[config.mk]
export PLATFORM = ihp-sg13g2
export DESIGN_NAME = miner_job_master_flat
export DESIGN_NICKNAME = d
export VERILOG_FILES = /design/src/rtl/miner_job_master_if.sv /design/src/rtl/miner_job_master.sv /design/src/flat_wrapper.sv
export SDC_FILE = /design/constraint.sdc
export NUM_CORES = 1
export LEC_CHECK = 0
export ABC_AREA = 1
export BUFFER_PORTS_ARGS = -buffer_cell sg13g2_buf_2
export CAP_MARGIN = 20
export CORE_UTILIZATION = 55
export DETAILED_ROUTE_END_ITERATION = 16
export PLACE_DENSITY = 0.9
export SLEW_MARGIN = 20
export SYNTH_ARGS = -nofsm -noshare
export SYNTH_HDL_FRONTEND = slang
export SYNTH_SLANG_ARGS = --single-unit
export TNS_END_PERCENT = 50
[constraint.sdc]
create_clock -name clk -period 1.8 [get_ports clk]
set_input_delay 0.18 -clock clk [delete_from_list [all_inputs] [get_ports clk]]
set_output_delay 0.18 -clock clk [all_outputs]
set_load 0.05 [all_outputs]
[src/rtl/miner_job_master_if.sv]
// Job handshake, miner-slave register bus and result signals of miner_job_master.
interface miner_job_master_if;
    logic         job_valid;
    logic         job_ready;
    logic [607:0] job_msg;
    logic [255:0] job_target;
    logic         abort;
    logic [4:0]   mst_address;
    logic [31:0]  mst_writedata;
    logic         mst_write;
    logic         mst_read;
    logic         mst_chipselect;
    logic [31:0]  mst_readdata;
    logic         busy;
    logic         result_valid;
    logic         result_found;
    logic [31:0]  result_nonce;

    modport master (
        input  job_valid, job_msg, job_target, abort, mst_readdata,
        output job_ready, mst_address, mst_writedata, mst_write, mst_read,
               mst_chipselect, busy, result_valid, result_found, result_nonce
    );

    modport slave (
        output job_valid, job_msg, job_target, abort, mst_readdata,
        input  job_ready, mst_address, mst_writedata, mst_write, mst_read,
               mst_chipselect, busy, result_valid, result_found, result_nonce
    );
endinterface

[src/rtl/miner_job_master.sv]
// Loads a mining job into the miner slave, polls its status and reports the
// winning nonce. Bus outputs are a pure function of state and word index.
module miner_job_master #(
    parameter int unsigned POLL_GAP = 16,
    parameter int unsigned RD_LAT   = 1
) (
    input logic               clk,
    input logic               rst,
    miner_job_master_if.master bus
);

    typedef enum logic [3:0] {
        IDLE, WR_TGT, WR_MSG, CTRL0, CTRL1, CTRL3, POLL_WAIT,
        RD_STAT, STAT_WAIT, RD_NONCE, NONCE_WAIT, REPORT
    } state_t;

    localparam logic [7:0] GAP_LOAD = 8'(POLL_GAP - 1);
    localparam logic [1:0] LAT_LOAD = 2'(RD_LAT - 1);

    state_t      state;
    state_t      state_next;
    logic [4:0]  word_idx;
    logic [7:0]  gap_cnt;
    logic [1:0]  lat_cnt;
    logic [31:0] tgt_q [8];
    logic [31:0] msg_q [19];
    logic        found_q;
    logic [31:0] nonce_q;

    always_ff @(posedge clk) begin
        if (rst) state <= IDLE;
        else     state <= state_next;
    end

    always_comb begin
        state_next = state;
        if (state != IDLE && bus.abort) begin
            state_next = IDLE;
        end else begin
            case (state)
                IDLE:       if (bus.job_valid) state_next = WR_TGT;
                WR_TGT:     if (word_idx == 5'd7) state_next = WR_MSG;
                WR_MSG:     if (word_idx == 5'd18) state_next = CTRL0;
                CTRL0:      state_next = CTRL1;
                CTRL1:      state_next = CTRL3;
                CTRL3:      state_next = POLL_WAIT;
                POLL_WAIT:  if (gap_cnt == '0) state_next = RD_STAT;
                RD_STAT:    state_next = STAT_WAIT;
                STAT_WAIT: begin
                    if (lat_cnt == '0) begin
                        if (!bus.mst_readdata[1])    state_next = POLL_WAIT;
                        else if (bus.mst_readdata[0]) state_next = RD_NONCE;
                        else                          state_next = REPORT;
                    end
                end
                RD_NONCE:   state_next = NONCE_WAIT;
                NONCE_WAIT: if (lat_cnt == '0) state_next = REPORT;
                REPORT:     state_next = IDLE;
                default:    state_next = IDLE;
            endcase
        end
    end

    // Counters reload on state entry, so an abort leaves nothing stale behind.
    always_ff @(posedge clk) begin
        if (rst) begin
            word_idx <= '0;
            gap_cnt  <= '0;
            lat_cnt  <= '0;
            found_q  <= 1'b0;
            nonce_q  <= '0;
        end else begin
            if ((state == WR_TGT || state == WR_MSG) && state_next == state)
                word_idx <= word_idx + 5'd1;
            else
                word_idx <= '0;

            if (state_next == POLL_WAIT)
                gap_cnt <= (state == POLL_WAIT) ? gap_cnt - 8'd1 : GAP_LOAD;
            else
                gap_cnt <= '0;

            if (state_next == STAT_WAIT || state_next == NONCE_WAIT)
                lat_cnt <= (state == state_next) ? lat_cnt - 2'd1 : LAT_LOAD;
            else
                lat_cnt <= '0;

            if (state == STAT_WAIT && state_next == REPORT) begin
                found_q <= 1'b0;
                nonce_q <= '0;
            end else if (state == NONCE_WAIT && state_next == REPORT) begin
                found_q <= 1'b1;
                nonce_q <= bus.mst_readdata;
            end
        end
    end

    always_ff @(posedge clk) begin
        if (state == IDLE && bus.job_valid) begin
            for (int unsigned i = 0; i < 8; i++)
                tgt_q[i] <= bus.job_target[32*i +: 32];
            for (int unsigned i = 0; i < 19; i++)
                msg_q[i] <= bus.job_msg[32*i +: 32];
        end
    end

    always_comb begin
        bus.job_ready      = (state == IDLE);
        bus.busy           = (state != IDLE);
        bus.result_valid   = (state == REPORT);
        bus.result_found   = found_q;
        bus.result_nonce   = nonce_q;
        bus.mst_address    = '0;
        bus.mst_writedata  = '0;
        bus.mst_write      = 1'b0;
        bus.mst_read       = 1'b0;
        bus.mst_chipselect = 1'b0;
        case (state)
            WR_TGT: begin
                bus.mst_chipselect = 1'b1;
                bus.mst_write      = 1'b1;
                bus.mst_address    = 5'd2 + word_idx;
                bus.mst_writedata  = tgt_q[word_idx[2:0]];
            end
            WR_MSG: begin
                bus.mst_chipselect = 1'b1;
                bus.mst_write      = 1'b1;
                bus.mst_address    = 5'd11 + word_idx;
                bus.mst_writedata  = msg_q[word_idx];
            end
            CTRL0, CTRL1, CTRL3: begin
                bus.mst_chipselect = 1'b1;
                bus.mst_write      = 1'b1;
                bus.mst_address    = 5'd1;
                bus.mst_writedata  = (state == CTRL0) ? 32'd0 :
                                     (state == CTRL1) ? 32'd1 : 32'd3;
            end
            RD_STAT: begin
                bus.mst_chipselect = 1'b1;
                bus.mst_read       = 1'b1;
                bus.mst_address    = 5'd31;
            end
            RD_NONCE: begin
                bus.mst_chipselect = 1'b1;
                bus.mst_read       = 1'b1;
                bus.mst_address    = 5'd30;
            end
            default: ;
        endcase
    end

endmodule

[src/flat_wrapper.sv]
// flat-port wrapper written by rule: the top's interface ports become plain ports
module miner_job_master_flat 
#(
    parameter int unsigned POLL_GAP = 16,
    parameter int unsigned RD_LAT   = 1
)
  (clk, rst, bus_job_valid, bus_job_msg, bus_job_target, bus_abort, bus_mst_readdata, bus_job_ready, bus_mst_address, bus_mst_writedata, bus_mst_write, bus_mst_read, bus_mst_chipselect, bus_busy, bus_result_valid, bus_result_found, bus_result_nonce);
  miner_job_master_if bus_i ();
  input logic clk;
  input logic rst;
  input wire logic [$bits(bus_i.job_valid)-1:0] bus_job_valid;
  input wire logic [$bits(bus_i.job_msg)-1:0] bus_job_msg;
  input wire logic [$bits(bus_i.job_target)-1:0] bus_job_target;
  input wire logic [$bits(bus_i.abort)-1:0] bus_abort;
  input wire logic [$bits(bus_i.mst_readdata)-1:0] bus_mst_readdata;
  output wire logic [$bits(bus_i.job_ready)-1:0] bus_job_ready;
  output wire logic [$bits(bus_i.mst_address)-1:0] bus_mst_address;
  output wire logic [$bits(bus_i.mst_writedata)-1:0] bus_mst_writedata;
  output wire logic [$bits(bus_i.mst_write)-1:0] bus_mst_write;
  output wire logic [$bits(bus_i.mst_read)-1:0] bus_mst_read;
  output wire logic [$bits(bus_i.mst_chipselect)-1:0] bus_mst_chipselect;
  output wire logic [$bits(bus_i.busy)-1:0] bus_busy;
  output wire logic [$bits(bus_i.result_valid)-1:0] bus_result_valid;
  output wire logic [$bits(bus_i.result_found)-1:0] bus_result_found;
  output wire logic [$bits(bus_i.result_nonce)-1:0] bus_result_nonce;
  assign bus_i.job_valid = bus_job_valid;
  assign bus_i.job_msg = bus_job_msg;
  assign bus_i.job_target = bus_job_target;
  assign bus_i.abort = bus_abort;
  assign bus_i.mst_readdata = bus_mst_readdata;
  assign bus_job_ready = bus_i.job_ready;
  assign bus_mst_address = bus_i.mst_address;
  assign bus_mst_writedata = bus_i.mst_writedata;
  assign bus_mst_write = bus_i.mst_write;
  assign bus_mst_read = bus_i.mst_read;
  assign bus_mst_chipselect = bus_i.mst_chipselect;
  assign bus_busy = bus_i.busy;
  assign bus_result_valid = bus_i.result_valid;
  assign bus_result_found = bus_i.result_found;
  assign bus_result_nonce = bus_i.result_nonce;
  miner_job_master #(.POLL_GAP(POLL_GAP), .RD_LAT(RD_LAT)) u_core (.clk(clk), .rst(rst), .bus(bus_i));
endmodule
# Word-level counts from Yosys, hierarchy flattened
# Memory sizes are Yosys's and may differ from the RTL's. A register that Yosys moved wholly into a read port is not among the register bits.
# Cells that the tools add are included.
dict set report totals {
  in_bits 900
  wordCells 80
  mem_bits_rw 864
  mem_count 2
  reg_bits 52
}
dict set report classes {
  reduce_logical 20
  n_mux 22
  n_eq_ne 19
  bitwise 5
  n_addsub 5
}
# name words width read_ports rd_ports_with_merged_regs write_ports line_no
set memory_table {}
lappend memory_table {u_core.msg_q 19 32 1 1 19 miner_job_master.sv:26} ;# logic [31:0] msg_q [19];
lappend memory_table {u_core.tgt_q 8 32 1 1 8 miner_job_master.sv:25} ;# logic [31:0] tgt_q [8];
# cell n
set ops {}
lappend ops {{32-bit case mux with 3 select lines} 1}
lappend ops {{4-bit case mux with 11 select lines} 1}
lappend ops {{4-bit 2-to-1 mux} 9}
lappend ops {{32-bit 2-to-1 mux} 1}
lappend ops {{4-bit == test (second input constant)} 7}
lappend ops {{5-bit case mux with 5 select lines} 1}
lappend ops {{4-bit by 3-bit == test with 1-bit output (second input constant)} 5}
lappend ops {{3-bit OR reduction} 3}
lappend ops {{4-bit by 2-bit == test with 1-bit output (second input constant)} 2}
lappend ops {{4-bit == test} 2}
lappend ops {{8-bit zero test} 1}
lappend ops {{2-bit OR reduction} 4}
lappend ops {{8-bit by 1-bit subtractor with 8-bit output (second input constant)} 1}
lappend ops {{7-bit OR reduction} 1}
lappend ops {{2-bit by 5-bit adder with 5-bit output (first input constant)} 1}
lappend ops {{4-bit by 5-bit adder with 5-bit output (first input constant)} 1}
lappend ops {{5-bit by 1-bit adder with 5-bit output (second input constant)} 1}
lappend ops {{5-bit by 3-bit == test with 1-bit output (second input constant)} 1}
lappend ops {{5-bit == test (second input constant)} 1}
lappend ops {{1-bit logical AND} 5}
lappend ops {{1-bit 2-to-1 mux} 5}
lappend ops {{5-bit 2-to-1 mux} 1}
lappend ops {{1-bit NOT} 5}
lappend ops {{5-bit OR reduction} 1}
lappend ops {{8 further kinds} 10}

# Depth between registers and ports, before layout
# Gate-level depths: netlist (run 1).
dict set report depth {
  ltp_word 10
  depth_mapped 18
}

# Worst setup path after synthesis (run 1)
# OpenSTA, ideal clock, no wires.
dict set report synth_timing {
  kind {register -> register}
  from {register u_core.state[3]}
  to {register u_core.nonce_q[22] (netlist: u_core.bus.result_nonce[22])}
  period_less_slack_ps 1652
  stages_incl_launch_ff 17
  t_required_ps 1678
  path_buffers 4
  setup_slack_ps 148
  t_arrival_ps 1530
  setup_time_ps 122
  cell_sequence {dfrbpq_1 > buf_8 > nor2_2 > nand2_2 > inv_1 > nand2_1 > buf_2 > nand3_1 > nor2_1 > nand2_2 > nand2_2 > nor2b_2 > buf_8 > inv_8 > buf_16 > nand2_2 > a21oi_2}
}
dict set report synth_between {
  elab_chain_cells 6
}
# item line_no
set synth_rtl {}
lappend synth_rtl {{from (decl)} miner_job_master.sv:20} ;# state_t state;
lappend synth_rtl {{from (signal assigned)} miner_job_master.sv:32} ;# else state <= state_next;
lappend synth_rtl {{4-bit nonzero test *} --}
lappend synth_rtl {{via bus_busy} flat_wrapper.sv:22} ;# output wire logic [$bits(bus_i.busy)-1:0] bus_busy;
lappend synth_rtl {{1-bit logical AND *} miner_job_master.sv:37} ;# if (state != IDLE && bus.abort) begin
lappend synth_rtl {{4-bit 2-to-1 mux *} miner_job_master.sv:37}
lappend synth_rtl {{4-bit == test *} {miner_job_master.sv:88, miner_job_master.sv:91}}
lappend synth_rtl {{1-bit logical AND} miner_job_master.sv:88} ;# if (state == STAT_WAIT && state_next == REPORT) begin
lappend synth_rtl {{2-bit OR reduction (no source line)} --}
lappend synth_rtl {{to (signal assigned)} miner_job_master.sv:93} ;# nonce_q <= bus.mst_readdata;
lappend synth_rtl {{to (decl)} miner_job_master.sv:28} ;# logic [31:0] nonce_q;
# Mark *: on every way through the listed nets, which the timed path passes. The rest lies on a longest branch.
# A chain may end at the register's enable or synchronous reset.

==> flow_summary.toml, run 1 <==
[power]
leakagePower_nw = 2700
p_sw_share_pct = 23.4
p_seq_share_pct = 50.5
pwr-share-comb_pct = 15.1
p_sw_mw = 15.4
pwr-share-clk_pct = 34.4
ir_drop_uv = 39000
power_density_mw_per_mm2 = 531
p_int_mw = 50.3
finalPower_mw = 65.7

[placement]
dpl_cell_area_sq_mm = 0.0979
gp_congestion = 0.641
dp_cells = 5998
dp_slack_ns = -0.454
hpwlAfterDp_um = 203000
portBuffers = 975

[route]
wl_metal2_um = 164000
dr_wl_metal3_um = 142000
ant_nets = 0
drc = 0
firstDrtPassIters = 6
viasPerCell = 7.83
vias = 56000
dr_wl_metal4_um = 116000
routed_wl_um = 427000
wl_per_cell_um = 59.8
dr.first_iter.drc_count = 10100
maxUsedRoutingLayer = "Metal5"

[sta]
min_period_ns = 2.50
worst_pin_slew_ns = 0.370
holdWs_ns = 0.0852
drv_fanout = 1
rsz0062_at_grt = "yes"
tns_ns = -22.33
maxSlewHeadroom_pct = 85.3
finClkSkew_ns = 0.0101
setup_viol = 81
slew_viol_final = 0
fmax_mhz = 400
hold_violations = 0
finalCritPeriodShare_pct = 139
fin_ws_ns = -0.701

[synthesis]
synth_top_area_cell = "dfrbpq_1"
syn_area_per_cell_sq_um = 20.8
synth_seq_cells = 916
ys_seq_area_share_pct = 57.1
synthTopCellsByArea = "dfrbpq_1 (57%), mux2_1 (19%), nand2b_1 (4.4%)"
syn-cell-area_sq_mm = 0.0786
post-synth-top-count-cell = "dfrbpq_1"
ys_types = 33
synthFlopType = "dfrbpq_1"
yosysTopAreaCellShare_pct = 57.1
syn_inst = 3783
synth_commonest_cells = "dfrbpq_1 (916), mux2_1 (808), nand2b_1 (385)"
yosysWarningCount = 14

[setup_path]
critPathMostFrequentCell = "buf_16"
critical_path_class = "flop to output port"
worst-r2r-cell-count = 19
crit_chain = "buf_8 > nand2_2 > inv_4 > buf_16 > buf_16 > buf_16 > buf_8 > a22oi_1 > a21o_1 > nand4_1 > buf_2 > nand3_1 > buf_4 > nand4_1 > buf_4"
worst_setup_path_start_kind = "flop"
crit_fanout = 6
critPathMaxStageDelay_ns = 0.24
cp_slowest_cell = "a21o_1"
arrival_ns = 2.32
end_kind = "output port"
cp_data_required_time_ns = 1.62

[cts]
cts_max_level = 5
cts_buffers = 164
clk_path_buf_depth = 4
clk_transition_reported_paths_ns = 0.03
cts_sinks = 916
cts_tree = "built"
insertion_delay_ns = 0.41
cts-root-buf = "buf_16"

[global_routing]
grt_pass1_wl_um = 525000
grt_pass1_vias = 49200
grt.overflow.total = 0
antenna_found_initial = 4
grt.total_usage_pct = 29.0
grt_max_degree = 17

[outcome]
failed_checks = "fanout limit, setup timing"
outcome = "finished, violations left"

[finish]
final_cell_area_sq_mm = 0.124
utilization_pct = 87.5
fillers = 3140
nNetsFinal = 8037
fin_cells = 7152
drive_above_1_share_pct = 24.5
syn2layout_area_growth_pct = 57.4

[die]
die_area_sq_mm = 0.171
die_y_um = 413
placement_rows = 99
pin_count = 976
design.core.area_sq_mm = 0.141
initial_core_util_pct = 55.6
die_w_um = 413
n_tap_cell = 0

[job]
cap_violations = 0

[min_path]
hp-class = "input pin to flop"
min_path_cells = 2
[registers in the layout (all words and copies together) (netlist names)]
signal,count
u_core.word_idx,5
u_core.msg_q,608
u_core.gap_cnt,8
u_core.bus.result_found,1
u_core.bus.result_nonce,32
u_core.lat_cnt,2
u_core.tgt_q,256
u_core.state,4
[cell usage in the layout, fill, tap and decap left out, types with 8 or more instances in the layout]
cell type	count
a21o_1	43
a21o_2	24
a21oi_1	158
a21oi_2	58
a221oi_1	16
a22oi_1	145
buf_1	336
buf_16	211
buf_2	1084
buf_4	85
buf_8	136
dfrbpq_1	908
dfrbpq_2	8
dlygate4sd3_1	896
inv_1	110
mux2_1	807
nand2_1	100
nand2_2	97
nand2b_1	382
nand3_1	224
nand3b_1	17
nand4_1	71
nor2_1	131
nor2_2	16
o21ai_1	117
tiehi	916
[worst max-delay path: cells and delay by family, from the launching register on]
family,cells,cell delay [ns]
AOI/OAI and AO/OA,2,0.43
buffers and inverters,9,0.83
DFF,1,0.19
and+or+nand+nor,4,0.45
[per-layer routing]
metal	vias to the layer above	global-route usage, %
Metal1	19800	-
Metal2	26500	68.1
Metal3	8691	35.4
Metal4	988	17.1
Metal5	-	0.509
[what timing repair did]
item / in CTS / in global routing
setup buffers: 37 / 68
pin swaps: 109 / 116
endpoints found under the setup margin: 77 / 134
gates resized for setup: 265 / 166
endpoints found under the hold margin: 899 / 0
hold buffers: 896 / 0
[layout make-up]
| cell class | instances | area, sq um | share of cell area, % |
|---|---|---|---|
| Tie cell | 916 | 6650 | 5.37 |
| Antenna cell | 3 | 16.3 | 0.0132 |
| Multi-Input combinational cell | 2442 | 30500 | 24.7 |
| Timing Repair Buffer | 2571 | 32900 | 26.6 |
| Clock inverter | 1 | 10.9 | 0.00880 |
| Clock buffer | 177 | 8030 | 6.49 |
| Sequential cell | 916 | 44900 | 36.3 |
| Inverter | 126 | 769 | 0.622 |
[kinds of logic after synthesis]
family / synth area share [%]
DFF: 57.1
AOI/OAI and AO/OA: 7.43
buffers and inverters: 4.56
and+or+nand+nor: 12.2
muxes: 18.6
xor gates and xnor gates: 0.111
other: 0.00923
[power groups by stage]
stage	sequential [mW]	clock [mW]	combinational, mW
global route	33.1	22.7	9.94
global placement	32.4	0	6.16
detailed placement	32.6	0	6.35
finish	33.2	22.6	9.91
floorplan	31.9	0	4.12
CTS	32.5	21.1	8.04
[final timing paths]
| kind | from | to | slack (ns) |
|---|---|---|---|
| hold / removal | bus_job_msg[78] | u_core.msg_q[2][14] | 0.09 |
| setup / recovery | u_core.word_idx[1] | bus_mst_writedata[29] | -0.70 |
| hold reg to reg | u_core.bus.result_nonce[17] | u_core.bus.result_nonce[17] | 0.30 |
| setup reg to reg | u_core.state[0] | u_core.bus.result_nonce[5] | -0.18 |
Note: power is estimated with default switching activity, not from simulation.
==> run 2, diff against run 1 <==
--- a/config.mk
+++ b/config.mk
@@ -5,12 +5,12 @@
 export SDC_FILE = /design/constraint.sdc
 export NUM_CORES = 1
 export LEC_CHECK = 0
-export ABC_AREA = 1
+export ABC_CLOCK_PERIOD_IN_PS = 2920
 export BUFFER_PORTS_ARGS = -buffer_cell sg13g2_buf_2
 export CAP_MARGIN = 20
-export CORE_UTILIZATION = 55
+export CORE_UTILIZATION = 59
 export DETAILED_ROUTE_END_ITERATION = 16
-export PLACE_DENSITY = 0.9
+export PLACE_DENSITY = 0.95
 export SLEW_MARGIN = 20
 export SYNTH_ARGS = -nofsm -noshare
 export SYNTH_HDL_FRONTEND = slang
==> constraint.sdc (replaced) <==
create_clock -name clk -period 2.92 [get_ports clk]
set_input_delay 0.292 -clock clk [delete_from_list [all_inputs] [get_ports clk]]
set_output_delay 0.292 -clock clk [all_outputs]
set_load 0.05 [all_outputs]
==> run 2 against run 1 <==
Compared with the run above:
- worst setup slack improved by 0.84 ns
- cell area fell by 19%
- routed wire length fell by 45%
- the run ends with fanout limit unresolved
- highest routed layer unchanged
- area after synthesis fell by 2.6%
- critical path type unchanged
==> flow_summary.toml, run 2 <==
[cts]
clk_path_buf_depth = 4
clk_transition_reported_paths_ns = 0.02
cts_buffers = 164
cts_tree = "built"
cts_max_level = 5
cts_setup_buffers = 0
cts-root-buf = "buf_16"
cts_sinks = 916
insertion_delay_ns = 0.40

[power]
finalPower_mw = 55.8
pwr-share-comb_pct = 26.4
p_seq_share_pct = 50.2
power_density_mw_per_mm2 = 555
p_sw_mw = 13.8
leakagePower_nw = 2720
ir_drop_uv = 9790
p_int_mw = 42.1
p_sw_share_pct = 24.7
pwr-share-clk_pct = 23.4

[placement]
dp_slack_ns = 0.592
hpwlAfterDp_um = 172000
dp_cells = 4736
gp_congestion = 0.640
dpl_cell_area_sq_mm = 0.0921
portBuffers = 975

[die]
pin_count = 976
die_w_um = 395
die_y_um = 395
n_tap_cell = 0
placement_rows = 94
design.core.area_sq_mm = 0.128
initial_core_util_pct = 59.9
die_area_sq_mm = 0.156

[finish]
fin_cells = 4938
diodes = 0
syn2layout_area_growth_pct = 31.4
largest_register = "u_core.msg_q"
utilization_pct = 78.7
layout_common_cells = "buf_2 (1005), dfrbpq_1 (916), tiehi (916)"
largest_reg_flops = 608
mostFrequentLayoutCell = "buf_2"
final_cell_area_sq_mm = 0.101
drive_above_1_share_pct = 24.3
nNetsFinal = 5826

[setup_path]
ff2ff_setup_slack_ns = 0.43
cp_top_family = "buffers and inverters"
critPathMostFrequentCell = "buf_1"
worst-r2r-cell-count = 8
r2r_end = "u_core.tgt_q[1][20]"
rr_startpoint = "u_core.state[0]"
arrival_ns = 2.49
critPathMaxStageDelay_ns = 0.30
cp_slowest_cell = "buf_1"
crit_chain = "buf_1 > buf_1 > buf_1 > buf_1 > mux4_1 > mux2_1 > a22oi_1 > o21ai_1 > buf_2"
end_kind = "output port"
worst_setup_path_start_kind = "flop"
path_depth = 9
cp_data_required_time_ns = 2.63
cp.buffers_inverters = 5
critical_path_class = "flop to output port"
crit_path_start = "u_core.word_idx[1]"
endpoint = "bus_mst_writedata[23]"
crit_fanout = 7

[synthesis]
synthTopCellsByArea = "dfrbpq_1 (59%), mux2_1 (21%), mux4_1 (11%)"
synth_commonest_cells = "dfrbpq_1 (916), mux2_1 (898), mux4_1 (224)"
ys_seq_area_share_pct = 58.6
synth_top_area_cell = "dfrbpq_1"
synthFlopType = "dfrbpq_1"
yosysTopAreaCellShare_pct = 58.6
ys_types = 38
syn-cell-area_sq_mm = 0.0766
syn_area_per_cell_sq_um = 27.8
post-synth-top-count-cell = "dfrbpq_1"
yosysWarningCount = 14
syn_inst = 2758
synth_seq_cells = 916

[route]
vias = 33200
firstDrtPassIters = 5
routed_wl_um = 234000
ant_nets = 0
viasPerCell = 6.71
wl_per_cell_um = 47.4
dr_wl_metal3_um = 96800
dr_wl_metal4_um = 17800
wl_metal2_um = 118000
drc = 0
dr.first_iter.drc_count = 3427

[global_routing]
grt.total_usage_pct = 18.4
antenna_found_initial = 1
grt_pass1_vias = 33000
grt_pass1_wl_um = 313000
grt.overflow.total = 0
grt_max_degree = 17

[sta]
drv_fanout = 1
setup_viol = 0
fin_ws_ns = 0.141
holdWs_ns = 0.0815
finClkSkew_ns = 0.0110
maxSlewHeadroom_pct = 79.3
finalCritPeriodShare_pct = 95.2
slew_viol_final = 0
tns_ns = 0
hold_violations = 0
min_period_ns = 2.78
fmax_mhz = 360
worst_pin_slew_ns = 0.519

[job]
cap_violations = 0

[outcome]
outcome = "finished, violations left"
failed_checks = "fanout limit"

[min_path]
hp-start = "bus_mst_readdata[11]"
hp-class = "input pin to flop"
[run 2: cell types whose count changed after synthesis, sizes merged, moves of 61 or more]
| cell | delta |
|---|---|
| mux4 | +224 |
| mux2 | +90 |
| nand2 | -153 |
| nor2 | -125 |
| a21o | -65 |
| a21oi | -138 |
| buf | -61 |
| a22oi | -112 |
| inv | -85 |
| nand2b | -374 |
| nand3 | -217 |
[run 2: worst reg2reg max path, stage by stage, from the launching register on]
cell and delay, ns:
dfrbpq_1 0.19, buf_1 0.16, nor4_2 0.28, and2_1 0.49, buf_2 0.23, buf_1 0.25, buf_1 0.23, buf_1 0.29
mux2_1 0.24
[run 2: worst min path at each step]
stage,end,depth (start not counted),slack (ns)
floorplan,u_core.lat_cnt[0],1,0.26
global route,u_core.msg_q[1][25],2,0.00006
detailed placement,u_core.lat_cnt[0],1,0.28
finish,u_core.bus.result_nonce[11],3,0.08
global placement,u_core.lat_cnt[0],1,0.27
CTS,u_core.state[3],2,0.003
[run 2: power by group through the flow]
| stage | Combinational, mW | Sequential (mW) | Clock [mW] |
|---|---|---|---|
| final | 14.8 | 28.0 | 13.1 |
| after global routing | 15.5 | 28.3 | 13.4 |
| after CTS | 14.5 | 27.8 | 13.0 |
| after detailed placement | 13.9 | 27.7 | 0 |
| after global placement | 13.5 | 27.4 | 0 |
| after floorplan | 11.2 | 26.4 | 0 |
[run 2: cell families (layout without fill, tap and decap cells)]
group	Yosys count	after routing	synth area share, %
AO/OA/AOI/OAI	233	233	2.89
XOR/XNOR	10	10	0.190
buffers and inverters	278	1543	3.40
flip-flops	916	916	58.6
multiplexers	1122	1122	32.4
other	1	916	0.00948
AND/OR/NAND/NOR	198	198	2.47
[run 2: routing by layer]
layer   vias to the layer above  global-route usage (%)  share of wire [%]
Metal5                        -                   0.285               0.50
Metal4                       38                    1.90                7.6
Metal3                     1946                    27.4                 41
Metal2                    16500                    45.8                 51
Metal1                    14700                       -                  -
[run 2: area by class of cell]
| class | count | area [sq um] |
|---|---|---|
| flip-flops and latches | 916 | 44900 |
| multi-input cells | 1563 | 29100 |
| fillers | 3846 | 27200 |
| repair buffers | 1324 | 11700 |
| clock buffers | 177 | 8030 |
| tie cells | 916 | 6650 |
| inverters | 41 | 223 |
| clock inverters | 1 | 10.9 |
[run 2: what timing repair did]
item,4_1_cts,5_1_grt
hold buffers,0,24
hold endpoints to repair,0,25
resized for setup,0,4
endpoints found under the setup margin,0,2
==> run 3, diff against run 2 <==
--- a/config.mk
+++ b/config.mk
@@ -8,7 +8,9 @@
 export ABC_CLOCK_PERIOD_IN_PS = 2920
 export BUFFER_PORTS_ARGS = -buffer_cell sg13g2_buf_2
 export CAP_MARGIN = 20
-export CORE_UTILIZATION = 59
+export CELL_PAD_IN_SITES_DETAIL_PLACEMENT = 0
+export CELL_PAD_IN_SITES_GLOBAL_PLACEMENT = 2
+export CORE_UTILIZATION = 44
 export DETAILED_ROUTE_END_ITERATION = 16
 export PLACE_DENSITY = 0.95
 export SLEW_MARGIN = 20
==> run 3 against run 2 <==
Compared with the run above:
- the flow still finishes with violations (fanout limit)
- maximum frequency up 3.5%
- critical path depth unchanged
- power down 1.8%
- sequential share of layout area down 3.0 points
- sequential power down 2%
- register-to-register slack better by 0.29 ns
- utilization down 16 points
- combinational power about the same
==> flow_summary.toml, run 3 (synthesized netlist as in run 2, its figures left out) <==
[sta]
min_period_ns = 2.69
rsz0062_at_grt = "no"
tns_ns = 0
maxSlewHeadroom_pct = 76.0
slew_viol_final = 0
setup_viol = 0
fmax_mhz = 372
finalCritPeriodShare_pct = 92.0
drv_fanout = 1
worst_pin_slew_ns = 0.601
finClkSkew_ns = 0.00768
hold_violations = 0

[setup_path]
critical_path_class = "flop to output port"
cp_data_required_time_ns = 2.63
arrival_ns = 2.39
r2r_end = "u_core.word_idx[0]"
worst-r2r-cell-count = 8
ff2ff_setup_slack_ns = 0.72
worst_setup_path_start_kind = "flop"
end_kind = "output port"
crit_fanout = 8
rr_startpoint = "u_core.word_idx[0]"

[finish]
syn2layout_area_growth_pct = 40.7
diodes = 0
mostFrequentLayoutCell = "buf_2"
utilization_pct = 62.8
drive_above_1_share_pct = 22.8
layout_common_cells = "buf_2 (1022), tiehi (916), dfrbpq_1 (915)"
largest_register = "u_core.msg_q"
nNetsFinal = 6257
largest_reg_flops = 608

[cts]
insertion_delay_ns = 0.41
clk_transition_reported_paths_ns = 0.02
cts_setup_buffers = 0
clk_path_buf_depth = 4
cts_buffers = 164
cts_max_level = 5
cts_tree = "built"
cts-root-buf = "buf_16"
cts_sinks = 916

[power]
power_density_mw_per_mm2 = 509
ir_drop_uv = 7430
leakagePower_nw = 4970

[global_routing]
antenna_found_initial = 2
grt.overflow.total = 0
grt.total_usage_pct = 12.6
grt_pass1_vias = 32500
grt_pass1_wl_um = 282000
grt_max_degree = 17

[route]
drc = 0
routed_wl_um = 210000
vias = 30300
dr.first_iter.drc_count = 1730
viasPerCell = 5.64
ant_nets = 0
firstDrtPassIters = 5
wl_per_cell_um = 39.0

[placement]
portBuffers = 975
hpwlAfterDp_um = 170000
gp_congestion = 0.645

[die]
initial_core_util_pct = 44.6
placement_rows = 109
pin_count = 976
die_w_um = 452
n_tap_cell = 0
die_area_sq_mm = 0.204
die_y_um = 452
design.core.area_sq_mm = 0.172

[min_path]
holdPathEnd = "u_core.msg_q[16][1]"
hp-start = "bus_job_msg[513]"
hp-class = "input pin to flop"
min_path_cells = 2

[job]
cap_violations = 0

[outcome]
outcome = "finished, violations left"
failed_checks = "fanout limit"
-- run 3: cell count changes in the layout (fill, tap and decap cells not counted), sizes merged --
| cell | change |
|---|---|
| dlygate4sd3 | +433 |
| buf | -2 |
-- run 3: cell type report --
cell class	instances	area (sq um)
flip-flops and latches	916	44900
tie cells	916	6650
multi-input cells	1563	29100
repair buffers	1755	18900
clock inverters	1	10.9
inverters	41	223
fillers	7815	63900
clock buffers	177	8030
-- run 3: where the power goes --
group          internal [mW]  switching [mW]
Sequential              25.1            2.29
Combinational           8.52            6.01
Clock                   8.82            4.14
-- run 3: layer usage --
layer   global-route usage (%)  vias up  routed length [um]
Metal5                       0        -                  50
Metal4                   0.239        8                4620
Metal3                    21.7      552               98500
Metal2                    28.9    14200              106000
Metal1                       -    15600                   -
-- run 3: how the worst max path moves through the flow --
stage                            endpoint               start  depth (start not counted)  slack [ns]
global placement     bus_mst_writedata[5]  u_core.word_idx[1]                          8        0.45
detailed placement   bus_mst_writedata[5]  u_core.word_idx[1]                          8        0.46
CTS                  bus_mst_writedata[0]  u_core.word_idx[1]                          8        0.05
finish              bus_mst_writedata[20]  u_core.word_idx[0]                          9        0.23
global route         bus_mst_writedata[0]  u_core.word_idx[0]                          8        0.03
floorplan           bus_mst_writedata[10]  u_core.word_idx[0]                          6        1.21
-- run 3: critical path, cell delays in order, from the launching register on --
cell and delay [ns]:
dfrbpq_1 0.19, buf_2 0.22, buf_8 0.16, buf_2 0.19
buf_2 0.27, mux4_1 0.30, mux2_1 0.17, a22oi_1 0.12
o21ai_1 0.17, buf_2 0.19
-- run 3: timing repair --
action                                  4_1_cts  5_1_grt
gates cloned                                  0        0
pin swaps                                     0        0
hold buffers                                325      132
gates resized for setup                       1        6
hold endpoints to repair                    326      132
endpoints found under the setup margin        1        9
-- run 3: through the flow --
step	total power, mW	setup slack (ns)	hold WS [ns]	cell area (sq um)	cells
after floorplan	37.6	1.21	0.259	83200	3673
after CTS	54.8	0.0459	0.000113	106000	5237
after detailed placement	41.5	0.463	0.286	92200	4734
after global placement	41.3	0.455	0.272	92200	4734
after global routing	56.8	0.0298	-0.00504	108000	5369
final	54.9	0.234	0.0758	108000	5369
